**config.mk**
```make
export PLATFORM = ihp-sg13g2
export DESIGN_NAME = miso_result_decoder
export DESIGN_NICKNAME = d
export VERILOG_FILES = /design/src/rtl/rhd_spi_pkg.sv /design/src/rtl/miso_shift_word.sv /design/src/rtl/miso_result_decoder.sv
export SDC_FILE = /design/constraint.sdc
export NUM_CORES = 1
export LEC_CHECK = 0
export BUFFER_PORTS_ARGS = -buffer_cell sg13g2_buf_2
export CAP_MARGIN = 20
export CORE_ASPECT_RATIO = 0.75
export CORE_MARGIN = 24
export CORE_UTILIZATION = 57
export DETAILED_ROUTE_END_ITERATION = 16
export PLACE_DENSITY = 0.79
export SYNTH_ARGS = -nofsm -noshare
export SYNTH_HDL_FRONTEND = slang
export SYNTH_SLANG_ARGS = --single-unit
export TNS_END_PERCENT = 10
```
**constraint.sdc**
```tcl
create_clock -name dataclk -period 1.09 [get_ports dataclk]
set_input_delay 0.327 -clock dataclk [delete_from_list [all_inputs] [get_ports dataclk]]
set_output_delay 0.327 -clock dataclk [all_outputs]
set_load 0.01 [all_outputs]
```
**src/rtl/rhd_spi_pkg.sv**
```systemverilog
// rtl/rhd_spi_pkg.sv - shared constants and types for the RHD2000 SPI command and result paths
package rhd_spi_pkg;

  localparam int WORD_BITS         = 16;
  localparam int N_CMD             = 35;
  localparam int PIPE_DELAY        = 2;
  localparam int FIRST_AUX_SLOT    = 32;
  localparam int LAST_CONVERT_SLOT = 31;
  localparam int CH_W              = 6;

  localparam logic [7:0] REG3_WRITE_HDR = 8'h83;

  typedef enum logic [1:0] {
    ST_IDLE,
    ST_SHIFT,
    ST_DONE
  } rx_state_e;

endpackage

```
**src/rtl/miso_shift_word.sv**
```systemverilog
// rtl/miso_shift_word.sv - MSB-first MISO deserialiser with bit counter
module miso_shift_word #(
  parameter int WORD_BITS = 16,
  parameter int CNT_W     = $clog2(WORD_BITS + 1)
) (
  input  logic                 clk,
  input  logic                 reset,
  input  logic                 active,
  input  logic                 word_start,
  input  logic                 sample_en,
  input  logic                 miso,
  output logic [WORD_BITS-1:0] word,
  output logic [CNT_W-1:0]     bit_cnt,
  output logic                 word_done
);

  logic                 take;
  logic [CNT_W-1:0]     cnt_base;
  logic [CNT_W-1:0]     cnt_q, cnt_d;
  logic [WORD_BITS-1:0] shreg_q, shreg_d;

  // A sample coinciding with word_start is the first bit of the new word.
  always_comb begin
    take      = sample_en && (active || word_start);
    cnt_base  = word_start ? '0 : cnt_q;
    cnt_d     = cnt_base;
    shreg_d   = shreg_q;
    if (take) begin
      cnt_d   = cnt_base + CNT_W'(1);
      shreg_d = {shreg_q[WORD_BITS-2:0], miso};
    end
    word_done = take && (cnt_base == CNT_W'(WORD_BITS - 1));
  end

  always_ff @(posedge clk) begin
    if (reset) begin
      cnt_q   <= '0;
      shreg_q <= '0;
    end else begin
      cnt_q   <= cnt_d;
      shreg_q <= shreg_d;
    end
  end

  assign word    = shreg_q;
  assign bit_cnt = cnt_q;

endmodule

```
**src/rtl/miso_result_decoder.sv**
```systemverilog
// rtl/miso_result_decoder.sv - deserialises MISO words and tags them with the slot issued PIPE_DELAY words earlier
module miso_result_decoder #(
  parameter int WORD_BITS  = rhd_spi_pkg::WORD_BITS,
  parameter int N_CMD      = rhd_spi_pkg::N_CMD,
  parameter int PIPE_DELAY = rhd_spi_pkg::PIPE_DELAY
) (
  input  logic                 dataclk,
  input  logic                 reset,
  input  logic                 word_start,
  input  logic [5:0]           channel,
  input  logic                 miso_sample_en,
  input  logic                 MISO,
  output logic [WORD_BITS-1:0] result_word,
  output logic [5:0]           result_channel,
  output logic                 result_valid,
  output logic                 result_is_aux,
  output logic                 frame_end,
  output logic                 framing_error
);
  import rhd_spi_pkg::*;

  localparam int               HIST_N    = PIPE_DELAY + 1;
  localparam int               FILL_W    = $clog2(HIST_N + 1);
  localparam int               CNT_W     = $clog2(WORD_BITS + 1);
  localparam logic [FILL_W-1:0] FILL_FULL = FILL_W'(HIST_N);
  localparam logic [5:0]       LAST_SLOT = 6'(N_CMD - 1);
  localparam logic [5:0]       AUX_LO    = 6'(FIRST_AUX_SLOT);

  rx_state_e            state_q, state_d;
  logic [5:0]           hist_q [HIST_N];
  logic [FILL_W-1:0]    fill_q;
  logic [WORD_BITS-1:0] shift_word;
  logic [CNT_W-1:0]     bit_cnt;
  logic                 word_done;
  logic                 truncated;
  logic [5:0]           tag;
  logic                 tag_ok;

  logic [WORD_BITS-1:0] result_word_q;
  logic [5:0]           result_channel_q;
  logic                 result_valid_q, result_is_aux_q, frame_end_q, framing_error_q;

  miso_shift_word #(.WORD_BITS(WORD_BITS)) u_shift (
    .clk        (dataclk),
    .reset      (reset),
    .active     (state_q == ST_SHIFT),
    .word_start (word_start),
    .sample_en  (miso_sample_en),
    .miso       (MISO),
    .word       (shift_word),
    .bit_cnt    (bit_cnt),
    .word_done  (word_done)
  );

  assign truncated = word_start && (state_q == ST_SHIFT) && (bit_cnt != '0);
  assign tag       = hist_q[PIPE_DELAY];
  assign tag_ok    = (fill_q == FILL_FULL) && (tag <= LAST_SLOT);

  always_comb begin
    state_d = state_q;
    if (word_done) begin
      state_d = ST_DONE;
    end else if (word_start) begin
      state_d = ST_SHIFT;
    end else begin
      unique case (state_q)
        ST_IDLE:  state_d = ST_IDLE;
        ST_SHIFT: state_d = ST_SHIFT;
        ST_DONE:  state_d = ST_IDLE;
        default:  state_d = ST_IDLE;
      endcase
    end
  end

  always_ff @(posedge dataclk) begin
    if (reset) begin
      state_q          <= ST_IDLE;
      fill_q           <= '0;
      for (int i = 0; i < HIST_N; i++) hist_q[i] <= '0;
      result_word_q    <= '0;
      result_channel_q <= '0;
      result_valid_q   <= 1'b0;
      result_is_aux_q  <= 1'b0;
      frame_end_q      <= 1'b0;
      framing_error_q  <= 1'b0;
    end else begin
      state_q         <= state_d;
      framing_error_q <= framing_error_q | truncated;
      // History advances on every word_start, truncated words included.
      if (word_start) begin
        hist_q[0] <= channel;
        for (int i = 1; i < HIST_N; i++) hist_q[i] <= hist_q[i-1];
        if (fill_q != FILL_FULL) fill_q <= fill_q + FILL_W'(1);
      end
      result_valid_q  <= 1'b0;
      result_is_aux_q <= 1'b0;
      frame_end_q     <= 1'b0;
      if (state_q == ST_DONE) begin
        result_word_q    <= shift_word;
        result_channel_q <= tag;
        result_valid_q   <= tag_ok;
        result_is_aux_q  <= tag_ok && (tag >= AUX_LO);
        frame_end_q      <= tag_ok && (tag == LAST_SLOT);
      end
    end
  end

  assign result_word    = result_word_q;
  assign result_channel = result_channel_q;
  assign result_valid   = result_valid_q;
  assign result_is_aux  = result_is_aux_q;
  assign frame_end      = frame_end_q;
  assign framing_error  = framing_error_q;

endmodule

```
==> summary.md, run 1 <==
| Metric | Value |
|---|---|
| DR WL/cell | between 15 and 20 um |
| Worst-skew pair later-pin latency | 0.33 ns |
| Metal4 routed WL | 83 um |
| CP Max Fanout | 8 |
| Die area | 0.02156 mm2 |
| Post-synthesis area per instance | around 19 um2 |
| Final setup fails | 0 |
| Footprint of the multi-input gates | roughly 0.0019 mm2 |
| Seq. cell area | 0.003380 mm2 |
| Initial core utilization | 0.6150 |
| DRT iter0 DRCs | 108 |
| Metal2 Wirelength | roughly 4600 um |
| Ant. Diodes | 0 |
| Post-synth top area cell | dfrbpq_1 |
| Buf+Inv Stages, Crit Path | 1 |
| RSZ-0062 raised after global routing | yes |
| Switching part of the total | 0.1484 |
| Complex-gate fraction of the synthesized area | 0.07972 |
| Largest family of logic cells by synthesized area | simple AND/OR/NAND/NOR gates |
| Die Wd | 161.7 um |
| Fraction of synthesized cell area in xor and xnor cells | 0 |
| Final #Nets | 447 |
| All-Layer GR Usage | 0.05934 |
| Fraction of layout cells with a size suffix above 1 | 0.1551 |
| Top post-synthesis cells by area | dfrbpq_1 61%, nand2_1 11%, a21oi_1 7.2% |
| Die H | approximately 130 um |
| CTS sink count | 69 |
| Cell Chain, Critical Path | nor2b_2 -> o21ai_1 -> buf_4 -> mux2_1 |
| Hold crit path type | in -> reg |
| Status | finished with violations |
| #FFs+latches synth | 69 |
| Post-CTS Hold Buffers | 0 |
| Worst EP required | around 1.3 ns |
| Synth unique cells | 26 |
| Pins Over Slew Limit | 0 |
| Area of the core | 0.008992 mm2 |
| Setup TNS | 0 ns |
| WL Metal3 | 3952 um |
| Detailed Route WL | 8594 um |
| CTS root buf | buf_4 |
| Mapped Area | 0.005530 mm2 |
| Seq pwr share | 0.635 |
| ANT nets after route | 0 |
| Antenna violations before repair | 0 |
| # IOs | 37 |
| Via count of the first global-routing pass | between 2000 and 2500 |
| P_sw | 0.8143 mW |
| Longest Clk Path Bufs | 2 |
| Int Pwr | 4.673 mW |
| Synth Instances | 298 |
| DRC viols | 0 |
| Worst clock skew | 0.003268 ns |
| Clock power frac | 0.333 |
| Gpl congestion | roughly 0.50 |
| CP endpoint kind | flip-flop |
| First-pass GRT wire length | 14310 um |
| Total gr overflow | 0 |
| Std cell rows | 21 |
| CP Data Arrival Time | 1.20 ns |
| Sequential area share after synthesis | 0.6112 |
| LEAKAGE | 170.4 nW |
| YS warnings | 1 |
| Final core utilization | 0.7672 |
| Max transition margin | 0.9136 |
| Gate power share | 0.032 |
| Area growth syn-to-layout | 24.74% |
| Hold Vio Cnt, Final | 0 |
| TritonCTS clock tree | built |
| Slew @ Worst Pin | 0.2165 ns |
| HPWL after detailed placement | between 6000 and 7000 um |
| Min Hold Slack | 0.1648 ns |
| Max incr delay on CP | 0.20 ns |
| Mux contribution to synthesized area | 0.06890 |
| CTS Buf Count | 17 |
| Clk slew on worst S/H paths | 0.03 ns |
| Final min period | 0.9849 ns |
| I/O Buffers | 36 |
| PwrDens | 795.4 mW/mm2 |
| Slowest stage cell, crit path | dfrbpq_1 |
| Vias per std cell | 4.996 |
| Pins over their fanout limit | 1 |
| Tapcell Cnt | 0 |
| Share of the synthesized area in the top cell type | 0.6112 |
| Fmax | ~1000 MHz |
| Simple-Gate Fraction of Synth Area | 0.1982 |
| Filler cell count | 378 |
| WS Path Type | reg -> reg |
| CP top delay family | flip-flops |
| DR pass1 iterations | 4 |
| VDD IR-drop max | about 20 mV |
| Crit path launch type | flip-flop |
| Tcrit/Tclk final | 0.9035 |
| Via count | 2223 |
| Failing checks | fanout limit |
| Largest net degree at the start of global routing | 17 |
| H-tree Lvls | 4 |
| Max cap viols | 0 |
==> flip-flops by register name (all words and copies together) (netlist names), 2 cells and up <==
register and cells:
u_shift.word 16, state_q 2, result_channel 6, fill_q 2
hist_q 18, result_word 16, u_shift.bit_cnt 5
==> Yosys cell counts, drive strengths merged <==
library cell,count
dfrbpq,69
nor3,7
tiehi,1
nor2,5
a21oi,44
and3,2
and2,4
nand2b,3
o21ai,3
nor4,3
nand3b,1
nand2,86
inv,7
nor2b,20
or4,1
buf,18
nand3,1
mux2,21
a221oi,1
or3,1
==> stage by stage <==
stage               total power, mW  std cells  cell area [um2]  setup slack, ns
CTS                           5.525        445             6897          0.07767
global route                  5.679        445             6898        -0.001991
finish                        5.487        445             6898           0.1051
global placement              3.684        417             6445          0.01409
floorplan                     3.645        366             6024           0.1020
detailed placement            3.689        417             6445         -0.05093
==> worst min-delay path: cells and delay by family <==
| kind | cells | cell delay [ns] |
|---|---|---|
| and+or+nand+nor | 1 | 0.03 |
| AOI/OAI and AO/OA | 1 | 0.05 |
| buffers and inverters | 1 | 0.06 |
==> power groups by stage <==
stage	sequential (mW)	clock (mW)	combinational, mW
floorplan	3.51	0	0.133
global placement	3.52	0	0.168
CTS	3.48	1.87	0.173
global route	3.48	2.00	0.200
detailed placement	3.52	0	0.173
finish	3.48	1.83	0.177
==> per-layer routing <==
metal	track usage	part of all wire	vias up
Metal2	0.1423	0.53	939
Metal5	0	0	-
Metal3	0.09950	0.46	25
Metal4	0.0004221	0.0097	0
Metal1	-	-	1259
==> placed cells by master, fill, tap and decap left out, types with 5 or more instances in the layout <==
master,n
a21oi_1,44
buf_1,20
buf_2,47
buf_8,17
dfrbpq_1,69
inv_1,18
mux2_1,21
nand2_1,86
nor2_1,5
nor2b_1,19
nor3_1,7
tiehi,69
==> cells by family (layout without fill, tap and decap cells) <==
group | Yosys count | count (layout)
buffers and inverters | 25 | 104
multiplexers | 21 | 21
other | 1 | 69
AND/OR/NAND/NOR | 134 | 134
flip-flops | 69 | 69
AO/OA/AOI/OAI | 48 | 48
==> cell type report <==
cell class	count	share of cell area
clock inverter	11	0.008680
multi-input combinational	203	0.2780
tie	69	0.07259
inverter	7	0.005523
sequential	69	0.4900
clock buffer	17	0.05681
timing repair buffer	69	0.08837
==> timing repair <==
| action | in CTS | in global routing |
|---|---|---|
| endpoints found under the setup margin | 0 | 2 |
| setup buffers | 0 | 0 |
| resized for setup | 0 | 1 |
==> final timing paths <==
| path | start | to | slack (ns) | cells past startpoint |
|---|---|---|---|---|
| worst max-delay path | state_q[0] | u_shift.word[6] | 0.11 | 4 |
| worst min-delay path | channel[0] | hist_q[0][0] | 0.16 | 3 |
| worst max register to register | state_q[0] | u_shift.word[6] | 0.11 | 4 |
| worst min register to register | u_shift.word[2] | result_word[2] | 0.29 | 2 |
Note: power is estimated with default switching activity, not from simulation.
==> run 2, diff against run 1 <==
- BUFFER_PORTS_ARGS: -buffer_cell sg13g2_buf_2 -> default
- CORE_UTILIZATION: 57 -> 60
- DONT_BUFFER_PORTS: default -> 1
- HOLD_SLACK_MARGIN: default -> 0.03
- PLACE_DENSITY: 0.79 -> 0.78
==> summary.md, run 2 (synthesis gave the netlist of run 1 again) <==
| Metric | Value |
|---|---|
| Hold Path Stages | 1 (-2) |
| Die Wd | 158.9 um (-1.8%) |
| Hold Vio Cnt, Final | 0 (unchanged) |
| HPWL after detailed placement | 5803 um (-12%) |
| Die H | 131.1 um (-1.6%) |
| VDD IR-drop max | 10.25 mV (-50%) |
| Largest net degree at the start of global routing | 69 (+52) |
| DRT iter0 DRCs | 105 (-2.8%) |
| I/O Buffers | 0 (-100%) |
| GRT Metal4 Usage | 0 (-0.0004221) |
| Max transition margin | 0.9010 (-0.01267) |
| GR Util Metal3 | 0.09595 (-0.003547) |
| Final setup fails | 0 (unchanged) |
| Area of the core | 0.008764 mm2 (-2.5%) |
| Gr busiest metal | Metal2 |
| CP Data Arrival Time | 1.18 ns (-0.02 ns) |
| All-Layer GR Usage | 0.05440 (-0.004942) |
| Total gr overflow | 0 (unchanged) |
| Failing checks | fanout limit |
| Switching part of the total | 0.1422 (-0.006179) |
| Fmax | 1028 MHz (+1.3%) |
| Max cap viols | 0 (unchanged) |
| H-tree Lvls | 4 (unchanged) |
| Via count | 2021 (-9.1%) |
| Clk slew on worst S/H paths | 0.03 ns (about the same) |
| PwrDens | 847.2 mW/mm2 (+6.5%) |
| Initial core utilization | 0.6311 (+0.01604) |
| Most flops, register | hist_q |
| Final min period | 0.9725 ns (-0.01232 ns) |
| Pins Over Slew Limit | 0 (unchanged) |
| DR WL/cell | 20.35 um (+5.4%) |
| CTS Buf Count | 17 (unchanged) |
| Final Power | 5.428 mW (-1.1%) |
| Int Pwr | 4.655 mW (-0.37%) |
| Most frequent cells in the layout | 86 x nand2_1, 69 x dfrbpq_1, 69 x tiehi, 44 x a21oi_1, 21 x mux2_1 |
| Hold crit path type | in -> reg |
| Worst clock skew | 0.002983 ns (-0.0002850 ns) |
| Tapcell Cnt | 0 (unchanged) |
| WS Path Type | reg -> reg |
| Filler cell count | 381 (+0.79%) |
| CTS root buf | buf_4 |
| Antenna violations before repair | 0 (unchanged) |
| Area growth syn-to-layout | 15.85% |
| TritonCTS clock tree | built |
| Crit path launch type | flip-flop |
| Worst R2R Path Depth | 4 (unchanged) |
| Footprint of the multi-input gates | 0.001918 mm2 (unchanged) |
| Final #Nets | 390 (-13%) |
| Setup TNS | 0 ns (unchanged) |
| Worst-skew pair later-pin latency | 0.33 ns (about the same) |
| # IOs | 37 (unchanged) |
| CP Max Fanout | 7 (-1) |
| Clock power frac | 0.336 (+0.003) |
| DRC viols | 0 (unchanged) |
| Std cell rows | 21 (unchanged) |
| Worst EP required | 1.30 ns (about the same) |
| CTS sink count | 69 (unchanged) |
| P_sw | 0.7720 mW (-5.2%) |
| Fraction of layout cells with a size suffix above 1 | 0.06701 (-0.08805) |
| Die area | 0.02083 mm2 (-3.4%) |
| Pins over their fanout limit | 1 (unchanged) |
| PostCTS Resize Cnt | 0 (unchanged) |
| Detailed Route WL | 7896 um (-8.1%) |
| Post-CTS Hold Buffers | 0 (unchanged) |
| Tcrit/Tclk final | 0.8922 (-0.01130) |
| Post-CTS setup buffers | 0 (unchanged) |
| Via count of the first global-routing pass | 2153 (-11%) |
| DR pass1 iterations | 4 (unchanged) |
| Ant. Diodes | 0 (unchanged) |
| Status | finished with violations |
| Most common cell after layout, fill and taps aside | nand2_1 |
| Gate power share | 0.023 (-0.009) |
| Seq pwr share | 0.642 (+0.007) |
| First-pass GRT wire length | 13000 um (-9.2%) |
| Largest register FFs | 18 (unchanged) |
| Metal2 usage | 0.1246 (-0.01768) |
| RSZ-0062 raised after global routing | no |
| ANT nets after route | 0 (unchanged) |
| Longest Clk Path Bufs | 2 (unchanged) |
| Gpl congestion | 0.4829 (-3.1%) |
| CP endpoint kind | flip-flop |
| Slew @ Worst Pin | 0.2483 ns (+0.03176 ns) |
| LEAKAGE | 179.7 nW (+5.5%) |
| Seq. cell area | 0.003380 mm2 (unchanged) |
| Vias per std cell | 5.209 (+4.3%) |
## run 2: cell types whose count changed in the layout (fill, tap and decap cells not counted), sizes merged
cell / change
buf: -57
## run 2: per-stage QoR
| stage | cells | hold slack, ns | utilization | area [um2] | setup slack (ns) |
|---|---|---|---|---|---|
| 2_1_floorplan | 366 | 0.2613 | - | 6024 | 0.1020 |
| 3_3_place_gp | 360 | 0.2744 | 0.6793 | 5953 | 0.1008 |
| 3_5_place_dp | 360 | 0.2752 | 0.6793 | 5953 | 0.08834 |
| 4_1_cts | 388 | 0.06198 | 0.7308 | 6405 | 0.08101 |
| 5_1_grt | 388 | 0.05165 | 0.7311 | 6407 | 0.008410 |
| 6_report | 388 | 0.05172 | 0.7311 | 6407 | 0.1175 |
## run 2: worst paths after layout
path	startpoint	endpoint	slack, ns
setup / recovery	state_q[1]	result_word[8]	0.12
hold / removal	reset	result_word[13]	0.05
setup reg to reg	state_q[1]	result_word[8]	0.12
hold reg to reg	hist_q[0][9]	hist_q[0][15]	0.28
## run 2: worst max-delay path: stages (launching register included)
cell and delay (ns):
dfrbpq_1 0.21, nor2b_1 0.26, buf_1 0.22, nand2_1 0.09, a21oi_1 0.07
## run 2: cell type report
cell class	count	share of cell area
multi-input cells	203	0.2993
tie cells	69	0.07816
inverters	7	0.005947
clock inverters	11	0.009346
clock buffers	17	0.06117
flip-flops and latches	69	0.5276
repair buffers	12	0.01841
## run 2: power by group through the flow
stage | registers [mW] | logic, mW | clock network [mW]
6_report | 3.48 | 0.123 | 1.82
4_1_cts | 3.48 | 0.118 | 1.86
3_5_place_dp | 3.52 | 0.118 | 0
3_3_place_gp | 3.52 | 0.115 | 0
2_1_floorplan | 3.51 | 0.133 | 0
5_1_grt | 3.48 | 0.139 | 1.98
## run 2: routing by layer
layer   routed length (um)  vias to the layer above
Metal1                   -                     1137
Metal2                4032                      876
Metal3                3821                        8
Metal4                  41                        0
Metal5                   0                        -
==> run 3, diff against run 2 <==
- SETUP_SLACK_MARGIN: default -> 0.2
==> summary.md, run 3 (synthesis gave the netlist of run 1 again) <==
| Metric | Value |
|---|---|
| Final min period | 0.9036 ns (-0.06889 ns) |
| DR WL/cell | 19.99 um (-1.8%) |
| Crit. Startpoint | state_q[1] |
| GRT Metal4 Usage | 0 (unchanged) |
| Most frequent cells in the layout | 86 x nand2_1, 69 x tiehi, 68 x dfrbpq_1, 44 x a21oi_1, 21 x mux2_1 |
| Tapcell Cnt | 0 (unchanged) |
| Worst R2R Path Depth | 3 (-1) |
| Failing checks | fanout limit |
| TritonCTS clock tree | built |
| Ant. Diodes | 0 (unchanged) |
| Cell Chain, Critical Path | nand2b_2 -> nor4_2 -> mux2_1 |
| All-Layer GR Usage | 0.05416 (-0.0002337) |
| Area of the core | 0.008764 mm2 (unchanged) |
| Fmax | 1107 MHz (+7.6%) |
| Vias per std cell | 5.178 (-0.59%) |
| Worst clock skew | 0.003213 ns (+0.0002297 ns) |
| Final setup fails | 0 (unchanged) |
| R2R Setup Slk | 0.19 ns (+0.07 ns) |
| Gr busiest metal | Metal2 |
| CP Max Fanout | 5 (-2) |
| LEAKAGE | 179.0 nW (-0.40%) |
| Setup ws final | 0.1864 ns (+0.06889 ns) |
| CTS Buf Count | 17 (unchanged) |
| Max cap viols | 0 (unchanged) |
| Antenna violations before repair | 0 (unchanged) |
| Via count of the first global-routing pass | 2209 (+2.6%) |
| Crit path launch type | flip-flop |
| Largest net degree at the start of global routing | 69 (unchanged) |
| CTS sink count | 69 (unchanged) |
| Fraction of layout cells with a size suffix above 1 | 0.08142 (+0.01441) |
| Max transition margin | 0.9243 (+0.02336) |
| Metal2 usage | 0.1203 (-0.004288) |
| Hold Vio Cnt, Final | 0 (unchanged) |
| Std cell rows | 21 (unchanged) |
| GR Util Metal3 | 0.09842 (+0.002469) |
| DRC viols | 0 (unchanged) |
| Hold crit path type | in -> reg |
| Total gr overflow | 0 (unchanged) |
| PwrDens | 836.4 mW/mm2 (-1.3%) |
| Pins over their fanout limit | 1 (unchanged) |
| Worst-skew pair later-pin latency | 0.33 ns (about the same) |
| Pins Over Slew Limit | 0 (unchanged) |
| Detailed Route WL | 7857 um (-0.49%) |
| WS Path Type | reg -> reg |
| Tcrit/Tclk final | 0.8290 (-0.06320) |
| Die Wd | 158.9 um (unchanged) |
| Most flops, register | hist_q |
| Via count | 2035 (+0.69%) |
| Slowest stage cell, crit path | nor4_2 |
| Die area | 0.02083 mm2 (unchanged) |
| Slew @ Worst Pin | 0.1897 ns (-0.05858 ns) |
| CP endpoint kind | flip-flop |
| Reg-to-Reg End | u_shift.bit_cnt[4] |
| I/O Buffers | 0 (unchanged) |
| Worst EP required | 1.30 ns (about the same) |
| DRT iter0 DRCs | 108 (+2.9%) |
| Area growth syn-to-layout | 17.49% |
| VDD IR-drop max | 13.39 mV (+31%) |
| CP Data Arrival Time | 1.12 ns (-0.06 ns) |
| Max incr delay on CP | 0.22 ns (-0.04 ns) |
| Initial core utilization | 0.6311 (unchanged) |
| Status | finished with violations |
| HPWL after detailed placement | 5585 um (-3.8%) |
| Worst Setup EP | u_shift.bit_cnt[4] |
| CTS root buf | buf_4 |
| H-tree Lvls | 4 (unchanged) |
| Clk slew on worst S/H paths | 0.03 ns (about the same) |
| Setup WS pre-CTS | 0.09774 ns (+0.009401 ns) |
| Most common cell after layout, fill and taps aside | nand2_1 |
| Final #Nets | 395 (+1.3%) |
| First-pass GRT wire length | 12860 um (-1.1%) |
| Longest Clk Path Bufs | 2 (unchanged) |
| Largest register FFs | 18 (unchanged) |
| Setup TNS | 0 ns (unchanged) |
| Post-CTS Hold Buffers | 0 (unchanged) |
| Gpl congestion | 0.4655 (-3.6%) |
| Worst r2r src | state_q[1] |
| DR pass1 iterations | 4 (unchanged) |
| RSZ-0062 raised after global routing | yes |
| Die H | 131.1 um (unchanged) |
| ANT nets after route | 0 (unchanged) |
| # IOs | 37 (unchanged) |
run 3: cell count changes in the layout (fill, tap and decap cells not counted), sizes merged:
cell,previous run,this run
buf,29,34
run 3: per-layer routing:
| layer | wire (um) | share of wire |
|---|---|---|
| Metal2 | 3992 | 0.51 |
| Metal3 | 3762 | 0.48 |
| Metal4 | 102 | 0.013 |
| Metal5 | 0 | 0 |
run 3: worst max-delay path, delay by kind of cell, from the launching register on:
kind | cells | cell delay (ns)
DFF | 1 | 0.20
muxes | 1 | 0.20
and+or+nand+nor | 2 | 0.39
run 3: final cells by class:
type | count | area [um2]
timing repair buffer | 17 | 186.9
clock inverter | 11 | 59.88
fill | 373 | 2266
sequential | 69 | 3382
clock buffer | 17 | 391.9
tie | 69 | 500.8
multi-input combinational | 203 | 1938
inverter | 7 | 38.10
run 3: worst min path at each step:
stage          cells past startpoint              from  slack (ns)              end
2_1_floorplan                      1     hist_q[0][12]        0.26        frame_end
3_3_place_gp                       2  u_shift.word[13]        0.27  result_word[13]
3_5_place_dp                       2      hist_q[0][2]        0.28     hist_q[0][8]
4_1_cts                            1             reset        0.05   result_word[9]
5_1_grt                            1             reset        0.05   result_word[7]
6_report                           1             reset        0.05   result_word[9]
run 3: what timing repair did:
action                                  4_1_cts  5_1_grt
resized for setup                             6        5
pin swaps                                     1        0
setup buffers                                 2        1
endpoints found under the setup margin       46       63
run 3: stage by stage:
step | power, mW | hold slack [ns] | cell area (um2) | std cells | utilization
final | 5.434 | 0.04910 | 6497 | 393 | 0.7414
after detailed placement | 3.631 | 0.2781 | 5978 | 362 | 0.6822
after floorplan | 3.654 | 0.2613 | 6067 | 366 | -
after CTS | 5.469 | 0.05438 | 6457 | 392 | 0.7369
after global routing | 5.601 | 0.04954 | 6497 | 393 | 0.7414
after global placement | 3.628 | 0.2737 | 5978 | 362 | 0.6822
run 3: power breakdown:
group	switching [mW]	total, mW	internal (mW)
Clock	0.691	1.83	1.13
Sequential	0.0153	3.48	3.47
Combinational	0.0708	0.124	0.0535
Total	0.777	5.43	4.66
